### src/rtl/front_panel_sw_pkg.sv
// Shared constants for the front-panel switch conditioner.
//
// Contents:
//   FP_NSW       width of the panel switch word
//   FP_TICK_DIV  default clk cycles per debounce sample tick
//   FP_STABLE    default number of equal samples needed to accept a level
//   FP_SWR_ADDR  iopage address of the console switch register fed by this block
package front_panel_sw_pkg;

  localparam int          FP_NSW      = 16;
  localparam int          FP_TICK_DIV = 50000;
  localparam int          FP_STABLE   = 4;
  localparam logic [12:0] FP_SWR_ADDR = 13'o17570;

endpackage

### src/rtl/front_panel_sw_debounce_bit.sv
// sw_debounce_bit: conditioner for one raw panel switch.
//
// Brings the asynchronous switch into the clk domain with a two-flop
// synchroniser, shifts the synchronised level into a STABLE-deep history on
// every sample strobe, and updates the debounced level only when the whole
// history agrees. A mixed history leaves the level unchanged.
//
// Ports:
//   clk     in  system clock
//   reset   in  asynchronous reset, active low
//   raw     in  raw switch, asynchronous and bouncy
//   sample  in  one-cycle sample strobe from the shared prescaler
//   level   out registered debounced level
module sw_debounce_bit
  import front_panel_sw_pkg::*;
#(
  parameter int STABLE = FP_STABLE
) (
  input  logic clk,
  input  logic reset,
  input  logic raw,
  input  logic sample,
  output logic level
);

  logic              sync_a;
  logic              sync_b;
  logic [STABLE-1:0] hist;
  logic [STABLE-1:0] hist_next;

  // The decision looks at the history including the sample being taken now,
  // so a level is accepted on the STABLE-th agreeing tick, not one tick later.
  always_comb begin
    hist_next = {hist[STABLE-2:0], sync_b};
  end

  always_ff @(posedge clk or negedge reset) begin
    if (!reset) begin
      sync_a <= 1'b0;
      sync_b <= 1'b0;
      hist   <= '0;
      level  <= 1'b0;
    end else begin
      sync_a <= raw;
      sync_b <= sync_a;
      if (sample) begin
        hist <= hist_next;
        if (&hist_next) begin
          level <= 1'b1;
        end else if (~|hist_next) begin
          level <= 1'b0;
        end
      end
    end
  end

endmodule

### src/rtl/front_panel_sw.sv
// front_panel_sw: front-panel switch conditioner feeding the console switch
// register at iopage FP_SWR_ADDR.
//
// A shared prescaler produces a sample tick every TICK_DIV clocks. Each of the
// NSW switches is synchronised and debounced independently by sw_debounce_bit.
// The resulting word drives `switches`; sw_changed pulses in the first cycle
// `switches` shows a new value.
//
// Optional feature (macro FP_SW_OVERRIDE_EN): software override of the switch
// word. ovr_wr loads ovr_data and puts the override in force (it wins over
// ovr_clr in the same cycle); ovr_clr returns to the debounced word. The
// debouncers keep running while the override is in force.
//
// Ports:
//   clk         in  system clock
//   reset       in  asynchronous reset, active low
//   sw_raw      in  raw panel switches (NSW)
//   switches    out debounced / overridden switch word (NSW)
//   sw_changed  out one-cycle pulse when switches takes a new value
//   tick        out one-cycle pulse at each sample tick
//   ovr_wr      in  (FP_SW_OVERRIDE_EN) load override word
//   ovr_data    in  (FP_SW_OVERRIDE_EN) override word (NSW)
//   ovr_clr     in  (FP_SW_OVERRIDE_EN) release override
//   ovr_active  out (FP_SW_OVERRIDE_EN) override in force
module front_panel_sw
  import front_panel_sw_pkg::*;
#(
  parameter int NSW      = FP_NSW,
  parameter int TICK_DIV = FP_TICK_DIV,
  parameter int STABLE   = FP_STABLE
) (
  input  logic           clk,
  input  logic           reset,
  input  logic [NSW-1:0] sw_raw,
  output logic [NSW-1:0] switches,
  output logic           sw_changed,
  output logic           tick
`ifdef FP_SW_OVERRIDE_EN
  ,
  input  logic           ovr_wr,
  input  logic [NSW-1:0] ovr_data,
  input  logic           ovr_clr,
  output logic           ovr_active
`endif
);

  localparam int CW = (TICK_DIV > 1) ? $clog2(TICK_DIV) : 1;

  logic [CW-1:0]  div_cnt;
  logic [NSW-1:0] deb_word;
  logic [NSW-1:0] last_word;

  assign tick = (div_cnt == CW'(TICK_DIV - 1));

  always_ff @(posedge clk or negedge reset) begin
    if (!reset) begin
      div_cnt <= '0;
    end else if (tick) begin
      div_cnt <= '0;
    end else begin
      div_cnt <= div_cnt + CW'(1);
    end
  end

  for (genvar i = 0; i < NSW; i++) begin : g_bit
    sw_debounce_bit #(
      .STABLE (STABLE)
    ) u_bit (
      .clk    (clk),
      .reset  (reset),
      .raw    (sw_raw[i]),
      .sample (tick),
      .level  (deb_word[i])
    );
  end

`ifdef FP_SW_OVERRIDE_EN
  logic           ovr_on;
  logic [NSW-1:0] ovr_word;

  always_ff @(posedge clk or negedge reset) begin
    if (!reset) begin
      ovr_on   <= 1'b0;
      ovr_word <= '0;
    end else if (ovr_wr) begin
      ovr_on   <= 1'b1;
      ovr_word <= ovr_data;
    end else if (ovr_clr) begin
      ovr_on   <= 1'b0;
    end
  end

  assign switches   = ovr_on ? ovr_word : deb_word;
  assign ovr_active = ovr_on;
`else
  assign switches = deb_word;
`endif

  // Remember what was presented last cycle; both copies clear together on
  // reset, so neither reset entry nor release produces a change pulse.
  always_ff @(posedge clk or negedge reset) begin
    if (!reset) begin
      last_word <= '0;
    end else begin
      last_word <= switches;
    end
  end

  assign sw_changed = (switches != last_word);

endmodule

### config.mk
export PLATFORM = asap7
export DESIGN_NAME = front_panel_sw
export DESIGN_NICKNAME = d
export VERILOG_FILES = /design/src/rtl/front_panel_sw_pkg.sv /design/src/rtl/front_panel_sw_debounce_bit.sv /design/src/rtl/front_panel_sw.sv
export SDC_FILE = /design/constraint.sdc
export NUM_CORES = 1
export LEC_CHECK = 0
export BUFFER_PORTS_ARGS = -buffer_cell BUFx2_ASAP7_75t_R
export CORE_MARGIN = 1.2
export CORE_UTILIZATION = 58
export CORNER = TC
export CTS_BUF_LIST = BUFx8_ASAP7_75t_R
export CTS_CLUSTER_SIZE = 12
export DETAILED_ROUTE_END_ITERATION = 7
export HOLD_SLACK_MARGIN = 10.0
export PLACE_DENSITY = 0.82
export SETUP_SLACK_MARGIN = 15.0
export SLEW_MARGIN = 5
export SYNTH_ARGS = -nofsm -noshare
export SYNTH_HDL_FRONTEND = slang
export SYNTH_SLANG_ARGS = --single-unit
### constraint.sdc
# times in ps, capacitances in fF
create_clock -name clk -period 960 [get_ports clk]
set_clock_uncertainty 10 [all_clocks]
set_input_delay 192 -clock clk [delete_from_list [all_inputs] [get_ports clk]]
set_output_delay 192 -clock clk [all_outputs]
set_load 2 [all_outputs]
After elaboration in Yosys (flattened, before gate mapping)
Cells that the tools add are included.
{"block": "totals", "elab_cells": 166, "ram_bits": 0, "latch_bits": 0, "in_bits": 18, "romBits": 0, "ff_bits": 128, "output_inout_bits": 18, "memories": 0}
{"block": "op_classes", "div_mod_pow": 0, "shifts": 0, "multipliers": 0, "n_addsub": 1, "n_eq_ne": 18, "bitwise": 0, "reduce_logical": 48, "muxes": 33, "magnitude_cmp": 0}
{"cell": "$reduce_and A4 Y1", "n": 16}
{"cell": "$reduce_or A4 Y1", "n": 16}
{"cell": "$mux W1", "n": 32}
{"cell": "$ne A2 B1 Y1 const B", "n": 16}
{"cell": "$reduce_and A2 Y1", "n": 16}
{"cell": "$add A16 B1 Y16 const B", "n": 1}
{"cell": "$eq A16 B16 Y1 const B", "n": 1}
{"cell": "$mux W16", "n": 1}
{"cell": "$ne A16 B16 Y1", "n": 1}

Longest topological paths before layout
Gate-level depths: netlist of the first run.
{"block": "logic_depth", "word_depth": 3, "depth_mapped": 7, "ltp_nobuf": 4}

Cells and area by module
A second synthesis of the first run with hierarchy kept.
{"block": "hier_totals", "cells_unflattened": 439, "hier_area_um2": 76.968}
{"module": "sw_debounce_bit", "seq_area_each_um2": 2.274, "cells_per_inst": 21, "area_each_um2": 3.543, "n_inst": 16}
{"module": "front_panel_sw", "seq_area_each_um2": 12.131, "cells_per_inst": 103, "area_each_um2": 20.281, "n_inst": 1}

Least setup slack after synthesis of the first run
No wires, ideal clock.
{"block": "synth_timing", "kind": "register to output", "from": "register div_cnt[0]", "to": "output tick", "stages_incl_launch_ff": 6, "required_time_ps": 758.0, "arrival_time_ps": 259.9, "path_buffers": 1, "slack_ps": 498.1, "cell_sequence": "DFFASRHQNx1 NOR3x1 AND5x1 NAND3x1 BUFx2 INVx1"}
{"block": "synth_between", "elab_chain_len": 1}
{"element": "from (decl)", "line_no": "front_panel_sw.sv:49", "source": "logic [CW-1:0] div_cnt;"}
{"element": "from (signal assigned)", "line_no": "front_panel_sw.sv:61", "source": "div_cnt <= div_cnt + CW'(1);"}
{"element": "$eq A16 B16 Y1", "line_no": "front_panel_sw.sv:53", "source": "assign tick = (div_cnt == CW'(TICK_DIV - 1));"}
{"element": "to (decl)", "line_no": "front_panel_sw.sv:37", "source": "output logic tick"}
No other way between the ends.

Worst setup path in the final report of the first run
Ends and elaborated chain as after synthesis.

==> impl_metrics.csv, run 1 <==
group,metric,value,unit
timing,period_minus_slack,609,ps
detailed_routing,antenna_left,0,
job,maxCapViolCount,0,
critical_path,path_class,"register to output port",
floorplanning,start_util,59.8,%
floorplanning,rows,43,
worst_hold_path,worstHoldPathType,"register to register",
global_route,grt.total_usage,8.40,%
timing,setup_tns,0,ps
timing,fin_crit_sh,63.4,%
detailed_routing,drtPass1Iterations,4,
floorplanning,core_area,137,sq um
cells_and_area,syn_to_final_growth,14.8,%
synthesis,synth_commonest_cells,"DFFASRHQNx1, OA21x2, AOI21x1",
synthesis,synthMostInstantiatedCell,"DFFASRHQNx1",
detailed_routing,drc,0,
synthesis,synthCells,453,
placed_design,pre_cts_slack,419,ps
global_route,grt_start_max_net_pins,74,
clocking,cts_setup_buffers,0,
pwr,ir_drop,1.30,mV
synthesis,async_reset_ff_share,100,%
synthesis,ys_warn_count,1,
placed_design,place_area,89.7,sq um
synthesis,synth.top_cell.area_share,59.1,%
detailed_routing,top_layer,"M5",
placed_design,numPortBuffers,35,
cells_and_area,nets,618,
pwr,p_leak,62.8,nW
timing,rsz0062_at_grt,"false",
detailed_routing,dr_wl_m4,134,microns
cells_and_area,drive_above_1_share,27.6,%
floorplanning,ioPinCount,36,
synthesis,ys_types,29,
detailed_routing,wl_m3,718,microns
clocking,clk_latency,64,ps
cells_and_area,final.fill_count,651,
detailed_routing,via_count,4871,
global_route,grt_pass1_wl,2220,microns
floorplanning,dieArea,204,sq um
synthesis,synth_top_area_cell,"DFFASRHQNx1",
synthesis,ys_top_cells_by_area,"DFFASRHQNx1, OA21x2, AOI21x1",
floorplanning,die_w,14.3,microns
timing,hold_violations,0,
critical_path,worst_setup_path_end_kind,"output port",
clocking,postCtsHoldBufs,0,
global_route,grt_pass1_vias,4391,
synthesis,synth_area,82.1,sq um
clocking,cts_sinks,128,
timing,slew_headroom,31.9,%
clocking,cts_made_buffers,17,
timing,slew_viol_final,0,
clocking,htreeDepth,4,
critical_path,required,758,ps
placed_design,dpl.hpwl,887,microns
timing,setup_viol,0,
critical_path,worstPathMaxFanout,18,
floorplanning,die_height,14.3,microns
detailed_routing,routed_wirelength,1360,microns
global_route,gr-total-overflow,0,
synthesis,ys_seq_elements,128,
timing,max_freq,1.64,GHz
timing,worst_pin_slew,218,ps
pwr,p_per_area,2650,mW/mm^2
detailed_routing,routedWlPerCell,1.94,microns
clocking,clock_path_buffers,2,
clocking,clockRootBuffer,"BUFx8",
placed_design,gp_congestion,0.556,
critical_path,cp-start-kind,"register",
critical_path,crit_arrival,407,ps
synthesis,synth_flop_cell,"DFFASRHQNx1",
cells_and_area,diodes,0,
status,status,"complete, no violations",
cells_and_area,finalInstanceArea,94.3,sq um
clocking,cts_tree,"done",
synthesis,seq_area_frac_synth,59.1,%
detailed_routing,viasPerCell,6.97,
detailed_routing,m2Wirelength,476,microns
detailed_routing,drt_iter0_markers,142,
timing,worst_slack,351,ps
clocking,post_cts_resized,0,
clocking,path_clk_slew,15,ps
synthesis,syn_avg_cell_area,0.181,sq um
## state kept, by name, indices dropped and copies added (netlist names)
signal / flops
g_bit.u_bit.hist: 48
div_cnt: 16
g_bit.u_bit.level: 16
g_bit.u_bit.sync_a: 16
g_bit.u_bit.sync_b: 16
last_word: 16
## final timing paths
check                      slack, ps                             endpoint  depth (start not counted)                       startpoint
setup reg to reg                 535    g_bit[14].u_bit.level$_DFFE_PN0P_                          5             div_cnt[0]$_DFF_PN0_
hold reg to reg                   34      g_bit[5].u_bit.sync_b$_DFF_PN0_                          1  g_bit[5].u_bit.sync_a$_DFF_PN0_
min in group asynchronous        139  g_bit[13].u_bit.hist[2]$_DFFE_PN0P_                          1                            reset
hold / removal                    34      g_bit[5].u_bit.sync_b$_DFF_PN0_                          1  g_bit[5].u_bit.sync_a$_DFF_PN0_
max in group asynchronous        631     g_bit[5].u_bit.level$_DFFE_PN0P_                          2                            reset
setup / recovery                 351                                 tick                          5             div_cnt[0]$_DFF_PN0_
## critical path, cell delays in order (launching register included)
cell and delay, ps:
DFFASRHQNx1 76, NOR3x1 34, AND5x1 66, NAND3x1 114, INVx1 22, BUFx2 29
## metrics by stage
stage                     hold WS, ps  util (%)  std cells  power [mW]
final                            34.1      68.7        699       0.249
after global routing             35.4      68.7        699       0.256
after CTS                        33.7      68.7        699       0.250
after detailed placement         37.0      65.3        667       0.111
after global placement           36.8      65.3        667       0.111
after floorplan                  36.6         -        580       0.106
## power breakdown
part           internal, mW  switching, mW  total [mW]
Sequential           0.0979        0.00143      0.0993
Clock                0.0806         0.0598       0.140
Combinational       0.00183        0.00770     0.00956
## routing by layer
metal	global-route usage, %	vias to the layer above
M7	0	-
M6	0	0
M5	2.64	0
M4	2.82	31
M3	16.6	307
M2	19.2	2806
M1	-	1727
## kinds of logic after synthesis
| logic type | synth area share (%) |
|---|---|
| AOI/OAI and AO/OA | 19.6 |
| other | 0.0533 |
| and+or+nand+nor | 9.95 |
| buffers and inverters | 6.43 |
| xor gates and xnor gates | 4.88 |
| DFF | 59.1 |
## cell usage in the layout, fill, tap and decap left out, drive strengths merged
cell,synthesis,routed
AND2,2,2
AND3,2,2
AND4,32,32
AND5,2,2
AO21,2,2
AOI21,48,48
AOI211,14,14
AOI221,2,2
BUF,38,61
DFFASRHQN,128,128
INV,44,54
NAND2,2,2
NAND3,1,1
NOR2,5,5
NOR3,2,2
OA21,64,64
OA211,1,1
OA31,2,2
OAI21,3,3
OR2,2,2
OR3,23,23
OR4,5,5
OR5,3,3
TIEHI,1,128
XNOR2,6,6
XOR2,19,19
## area by class of cell
cell class / instances / area (sq um) / share of cell area [%]
flip-flops and latches: 128 / 48.5 / 51.5
multi-input cells: 242 / 28.2 / 30.0
tie cells: 128 / 5.60 / 5.94
clock buffers: 22 / 3.85 / 4.08
repair buffers: 39 / 2.92 / 3.09
well taps: 86 / 2.51 / 2.66
inverters: 44 / 1.92 / 2.04
clock inverters: 10 / 0.714 / 0.758
No activity file was read; power rests on OpenSTA's default activity.
==> run 2, diff against run 1 <==
==> constraint.sdc (replaced) <==
# times in ps, capacitances in fF
create_clock -name clk -period 568 [get_ports clk]
set_clock_uncertainty 10 [all_clocks]
set_input_delay 113.6 -clock clk [delete_from_list [all_inputs] [get_ports clk]]
set_output_delay 113.6 -clock clk [all_outputs]
set_load 2 [all_outputs]
==> run 2 against run 1 <==
Worst setup slack got worse by 240 ps. Sequential power rose by 69%. Combinational power rose by 69%. Global-route usage fell by 0.13 points. Hold slack improved by 0.52 ps. Sequential share of layout area fell by 0.072 points. Power rose by 67%. Register-to-register slack got worse by 360 ps. Critical path depth did not move. Core utilization rose by 0.096 points. Sequential cell count did not move. Critical endpoint unchanged. Largest cell class unchanged.
==> impl_metrics.csv, run 2 (synthesis gave the netlist of run 1 again) <==
group,metric,value,unit
clocking,clockRootBuffer,"BUFx8",
detailed_routing,via_count,4866,
job,maxCapViolCount,0,
critical_path,reg2reg_to,"div_cnt[8]$_DFF_PN0_",
floorplanning,dieArea,204,sq um
critical_path,reg2reg_depth,5,
timing,max_freq,2.20,GHz
clocking,clk_latency,62,ps
critical_path,required,444,ps
detailed_routing,drc,0,
worst_hold_path,min_delay_path_depth,1,
cells_and_area,final.fill_count,642,
critical_path,path_class,"register to output port",
cells_and_area,drive_above_1_share,27.7,%
clocking,cts_sinks,128,
detailed_routing,drt_iter0_markers,124,
cells_and_area,nets,619,
detailed_routing,routed_wirelength,1340,microns
detailed_routing,routedWlPerCell,1.91,microns
detailed_routing,viasPerCell,6.95,
cells_and_area,layout_common_cells,"DFFASRHQNx1, TIEHIx1, OA21x2",
pwr,p_leak,63.2,nW
critical_path,reg2reg_slack,173,ps
global_route,grt_pass1_vias,4511,
cells_and_area,top_register,"g_bit.u_bit.hist",
clocking,postCtsHoldBufs,0,
timing,period_minus_slack,454,ps
floorplanning,ioPinCount,36,
critical_path,worstPathMaxFanout,15,
clocking,path_clk_slew,15,ps
critical_path,crit_start,"div_cnt[0]$_DFF_PN0_",
critical_path,endpoint,"tick",
clocking,clock_path_buffers,2,
global_route,grt.total_usage,8.27,%
timing,fin_crit_sh,80.0,%
global_route,grt_start_max_net_pins,71,
worst_hold_path,worstHoldPathType,"register to register",
detailed_routing,wl_m3,693,microns
detailed_routing,dr_wl_m4,139,microns
floorplanning,rows,43,
pwr,power.total,0.416,mW
critical_path,r2r_start,"div_cnt[0]$_DFF_PN0_",
status,status,"complete, no violations",
cells_and_area,largest_register_ff_count,48,
timing,rsz0062_at_grt,"false",
floorplanning,die_height,14.3,microns
clocking,post_cts_resized,0,
timing,setup_tns,0,ps
detailed_routing,antenna_left,0,
global_route,gr-total-overflow,0,
cells_and_area,diodes,0,
timing,setup_viol,0,
clocking,cts_made_buffers,17,
critical_path,worst_setup_path_end_kind,"output port",
clocking,htreeDepth,4,
pwr,p_per_area,4410,mW/mm^2
floorplanning,core_area,137,sq um
pwr,ir_drop,2.20,mV
global_route,grt_pass1_wl,2200,microns
clocking,cts_setup_buffers,0,
timing,hold_violations,0,
cells_and_area,syn_to_final_growth,15.0,%
placed_design,dpl.hpwl,884,microns
placed_design,gp_congestion,0.548,
detailed_routing,drtPass1Iterations,3,
critical_path,cp-start-kind,"register",
detailed_routing,m2Wirelength,477,microns
floorplanning,start_util,59.8,%
placed_design,numPortBuffers,35,
timing,worst_pin_slew,242,ps
timing,slew_viol_final,0,
timing,slew_headroom,24.2,%
critical_path,crit_arrival,331,ps
clocking,cts_tree,"done",
floorplanning,die_w,14.3,microns
run 2: final cells by class:
type	count	area (sq um)	area share, %
clock inverter	11	0.758	0.803
clock buffer	21	3.67	3.89
tap	86	2.51	2.66
sequential	128	48.5	51.4
multi-input combinational	242	28.2	29.9
timing repair buffer	40	3.18	3.37
tie	128	5.60	5.93
inverter	44	1.92	2.04
run 2: how the worst min path moves through the flow:
stage	startpoint	end	slack, ps
global placement	g_bit[9].u_bit.sync_a$_DFF_PN0_	g_bit[9].u_bit.sync_b$_DFF_PN0_	37
CTS	g_bit[7].u_bit.sync_a$_DFF_PN0_	g_bit[7].u_bit.sync_b$_DFF_PN0_	35
detailed placement	g_bit[0].u_bit.sync_a$_DFF_PN0_	g_bit[0].u_bit.sync_b$_DFF_PN0_	37
global route	g_bit[7].u_bit.sync_a$_DFF_PN0_	g_bit[7].u_bit.sync_b$_DFF_PN0_	36
floorplan	g_bit[0].u_bit.sync_a$_DFF_PN0_	g_bit[0].u_bit.sync_b$_DFF_PN0_	37
finish	g_bit[7].u_bit.sync_a$_DFF_PN0_	g_bit[7].u_bit.sync_b$_DFF_PN0_	35
run 2: critical path: stages (launching register included):
cell	delay, ps
DFFASRHQNx1	76
NOR3x1	34
AND5x1	72
NAND3x1	47
INVx1	13
BUFx2	24
run 2: power by group:
part,leakage (nW),switching [mW],internal (mW),total (mW)
Sequential,19.4,0.00242,0.165,0.168
Combinational,38.0,0.0128,0.00336,0.0162
Clock,5.78,0.102,0.131,0.232
run 2: through the flow:
| step | worst slack [ps] | instances | hold slack (ps) | instance area (sq um) | utilization (%) |
|---|---|---|---|---|---|
| after CTS | 111 | 700 | 35.2 | 94.4 | 68.8 |
| after global placement | 186 | 668 | 36.7 | 90.0 | 65.5 |
| after detailed placement | 179 | 668 | 37.4 | 90.0 | 65.5 |
| after global routing | 98.8 | 700 | 36.2 | 94.4 | 68.8 |
| after floorplan | 184 | 580 | 36.6 | 87.6 | - |
| final | 114 | 700 | 34.6 | 94.4 | 68.8 |
run 2: metal layers:
layer	up-vias	GRT usage [%]	share of wire [%]
M6	0	0	0
M5	0	2.30	1.9
M2	2797	18.6	36
M4	36	3.14	10
M3	304	16.6	52
M1	1729	-	-
M7	-	0	0
==> run 3, diff against run 2 <==
--- a/config.mk
+++ b/config.mk
@@ -7,13 +7,13 @@
 export LEC_CHECK = 0
 export BUFFER_PORTS_ARGS = -buffer_cell BUFx2_ASAP7_75t_R
 export CORE_MARGIN = 1.2
-export CORE_UTILIZATION = 58
+export CORE_UTILIZATION = 56
 export CORNER = TC
 export CTS_BUF_LIST = BUFx8_ASAP7_75t_R
 export CTS_CLUSTER_SIZE = 12
 export DETAILED_ROUTE_END_ITERATION = 7
 export HOLD_SLACK_MARGIN = 10.0
-export PLACE_DENSITY = 0.82
+export PLACE_DENSITY = 0.83
 export SETUP_SLACK_MARGIN = 15.0
 export SLEW_MARGIN = 5
 export SYNTH_ARGS = -nofsm -noshare
==> constraint.sdc (replaced) <==
# times in ps, capacitances in fF
create_clock -name clk -period 376 [get_ports clk]
set_clock_uncertainty 10 [all_clocks]
set_input_delay 75.2 -clock clk [delete_from_list [all_inputs] [get_ports clk]]
set_output_delay 75.2 -clock clk [all_outputs]
set_load 2 [all_outputs]
==> run 3 against run 2 <==
Via count grew 2.8%. Worst setup slack lost 110 ps. Highest routed layer unchanged. Die area grew 3.0%. Cell area grew 3.1%. Clock-buffer cell count is the same. Core utilization shrank 0.72 points. Largest power group unchanged.
==> impl_metrics.csv, run 3 (synthesis gave the netlist of run 1 again) <==
group,metric,value,unit
status,status,"complete, no violations",
floorplanning,rows,44,
cells_and_area,final.fill_count,637,
clocking,cts_sinks,128,
critical_path,reg2reg_depth,5,
floorplanning,start_util,57.4,%
timing,slew_viol_final,0,
cells_and_area,nets,650,
critical_path,crit_path_max_incr_delay,64,ps
critical_path,crit_start,"g_bit[13].u_bit.level$_DFFE_PN0P_",
floorplanning,die_height,14.5,microns
clocking,cts_tree,"done",
placed_design,dpl.hpwl,918,microns
critical_path,worst_setup_path_end_kind,"output port",
detailed_routing,drc,0,
detailed_routing,drtPass1Iterations,4,
placed_design,place_inst,678,
pwr,sequentialPowerShare,40.1,%
pwr,p_per_area,6500,mW/mm^2
pwr,combPwrFrac,4.3,%
detailed_routing,via_count,5001,
detailed_routing,routed_wirelength,1390,microns
clocking,cts_made_buffers,17,
timing,setup_viol,0,
floorplanning,dieArea,210,sq um
critical_path,crit_chain,"XOR2x2 -> OR4x1 -> OR5x1 -> OR3x1 -> BUFx3",
floorplanning,ioPinCount,36,
global_route,grt_pass1_vias,4680,
critical_path,crit_arrival,291,ps
global_route,grt_start_max_net_pins,80,
clocking,clock_path_buffers,2,
pwr,ir_drop,2.45,mV
timing,hold_violations,0,
job,maxCapViolCount,0,
cells_and_area,drive_above_1_share,31.3,%
cells_and_area,syn_to_final_growth,18.6,%
critical_path,crit_buf_inv,1,
global_route,grt_pass1_wl,2300,microns
timing,rsz0062_at_grt,"true",
timing,setup_tns,0,ps
floorplanning,core_area,143,sq um
cells_and_area,largest_register_ff_count,48,
critical_path,cp_top_family,"simple AND/OR/NAND/NOR gates",
cells_and_area,finish.utilization,68.0,%
pwr,switchingPower,0.178,mW
pwr,sw_frac_of_total,28.1,%
floorplanning,die_w,14.5,microns
detailed_routing,drt_iter0_markers,122,
timing,worst_pin_slew,163,ps
timing,fin_crit_sh,100,%
clocking,clk_latency,63,ps
critical_path,worstPathMaxFanout,2,
placed_design,numPortBuffers,35,
cells_and_area,ff_latch_area,48.5,sq um
cells_and_area,diodes,0,
critical_path,r2r_start,"div_cnt[1]$_DFF_PN0_",
global_route,grt.total_usage,8.52,%
critical_path,path_class,"register to output port",
detailed_routing,routedWlPerCell,1.89,microns
cells_and_area,layoutNonFillerInstCount,733,
detailed_routing,antenna_left,0,
timing,holdWs,17.4,ps
detailed_routing,viasPerCell,6.82,
pwr,clkPwrFrac,55.6,%
timing,period_minus_slack,376,ps
critical_path,crit_slowest_cell,"DFFASRHQNx1",
critical_path,reg2reg_slack,32,ps
placed_design,gp_congestion,0.539,
critical_path,required,291,ps
cells_and_area,multiInputGateArea,28.5,sq um
critical_path,reg2reg_to,"g_bit[0].u_bit.hist[1]$_DFFE_PN0P_",
timing,max_freq,2.66,GHz
critical_path,cp-start-kind,"register",
timing,slew_headroom,49.1,%
worst_hold_path,worstHoldPathType,"input pin to asynchronous set/reset pin",
pwr,internal_power,0.455,mW
clocking,htreeDepth,4,
clocking,clockRootBuffer,"BUFx8",
clocking,path_clk_slew,15,ps
pwr,p_leak,67.7,nW
cells_and_area,layout_common_cells,"DFFASRHQNx1, TIEHIx1, OA21x2",
cells_and_area,top_register,"g_bit.u_bit.hist",
global_route,gr-total-overflow,0,
==> run 3: layout make-up <==
type | count | share of cell area, %
multi-input combinational | 242 | 29.3
tie | 128 | 5.75
tap | 88 | 2.64
timing repair buffer | 71 | 5.89
clock inverter | 11 | 0.794
sequential | 128 | 49.9
clock buffer | 21 | 3.77
inverter | 44 | 1.98
==> run 3: stage by stage <==
stage	total power [mW]	instance area, sq um	setup slack, ps
floorplan	0.271	87.6	30.9
global placement	0.283	90.8	47.4
detailed placement	0.283	90.8	42.7
CTS	0.634	96.9	1.24
global route	0.650	97.3	-7.70
finish	0.633	97.3	0.0325
==> run 3: routing by layer <==
layer / global-route usage (%) / vias to the layer above / wire length (microns)
M1: - / 1790 / -
M2: 19.4 / 2826 / 473
M3: 17.1 / 346 / 714
M4: 3.06 / 39 / 167
M5: 2.35 / 0 / 32
M6: 0 / 0 / 0
M7: 0 / - / 0
==> run 3: power by group through the flow <==
| stage | Sequential (mW) | Clock (mW) | Combinational [mW] |
|---|---|---|---|
| floorplan | 0.259 | 0 | 0.0123 |
| global placement | 0.259 | 0 | 0.0239 |
| detailed placement | 0.259 | 0 | 0.0240 |
| CTS | 0.254 | 0.354 | 0.0269 |
| global route | 0.254 | 0.367 | 0.0296 |
| finish | 0.254 | 0.352 | 0.0274 |
==> run 3: how the worst max path moves through the flow <==
stage	to	slack, ps	cells after the start
global route	sw_changed	-8	5
global placement	g_bit[6].u_bit.hist[2]$_DFFE_PN0P_	47	5
CTS	sw_changed	1	5
detailed placement	g_bit[13].u_bit.hist[0]$_DFFE_PN0P_	43	5
finish	sw_changed	0.03	5
floorplan	tick	31	5
==> run 3: what timing repair did <==
action,4_1_cts,5_1_grt
endpoints found under the hold margin,16,0
hold buffers,16,0
setup endpoints to repair,2,2
pin swaps,1,1
resized for setup,2,1
setup buffers,4,3
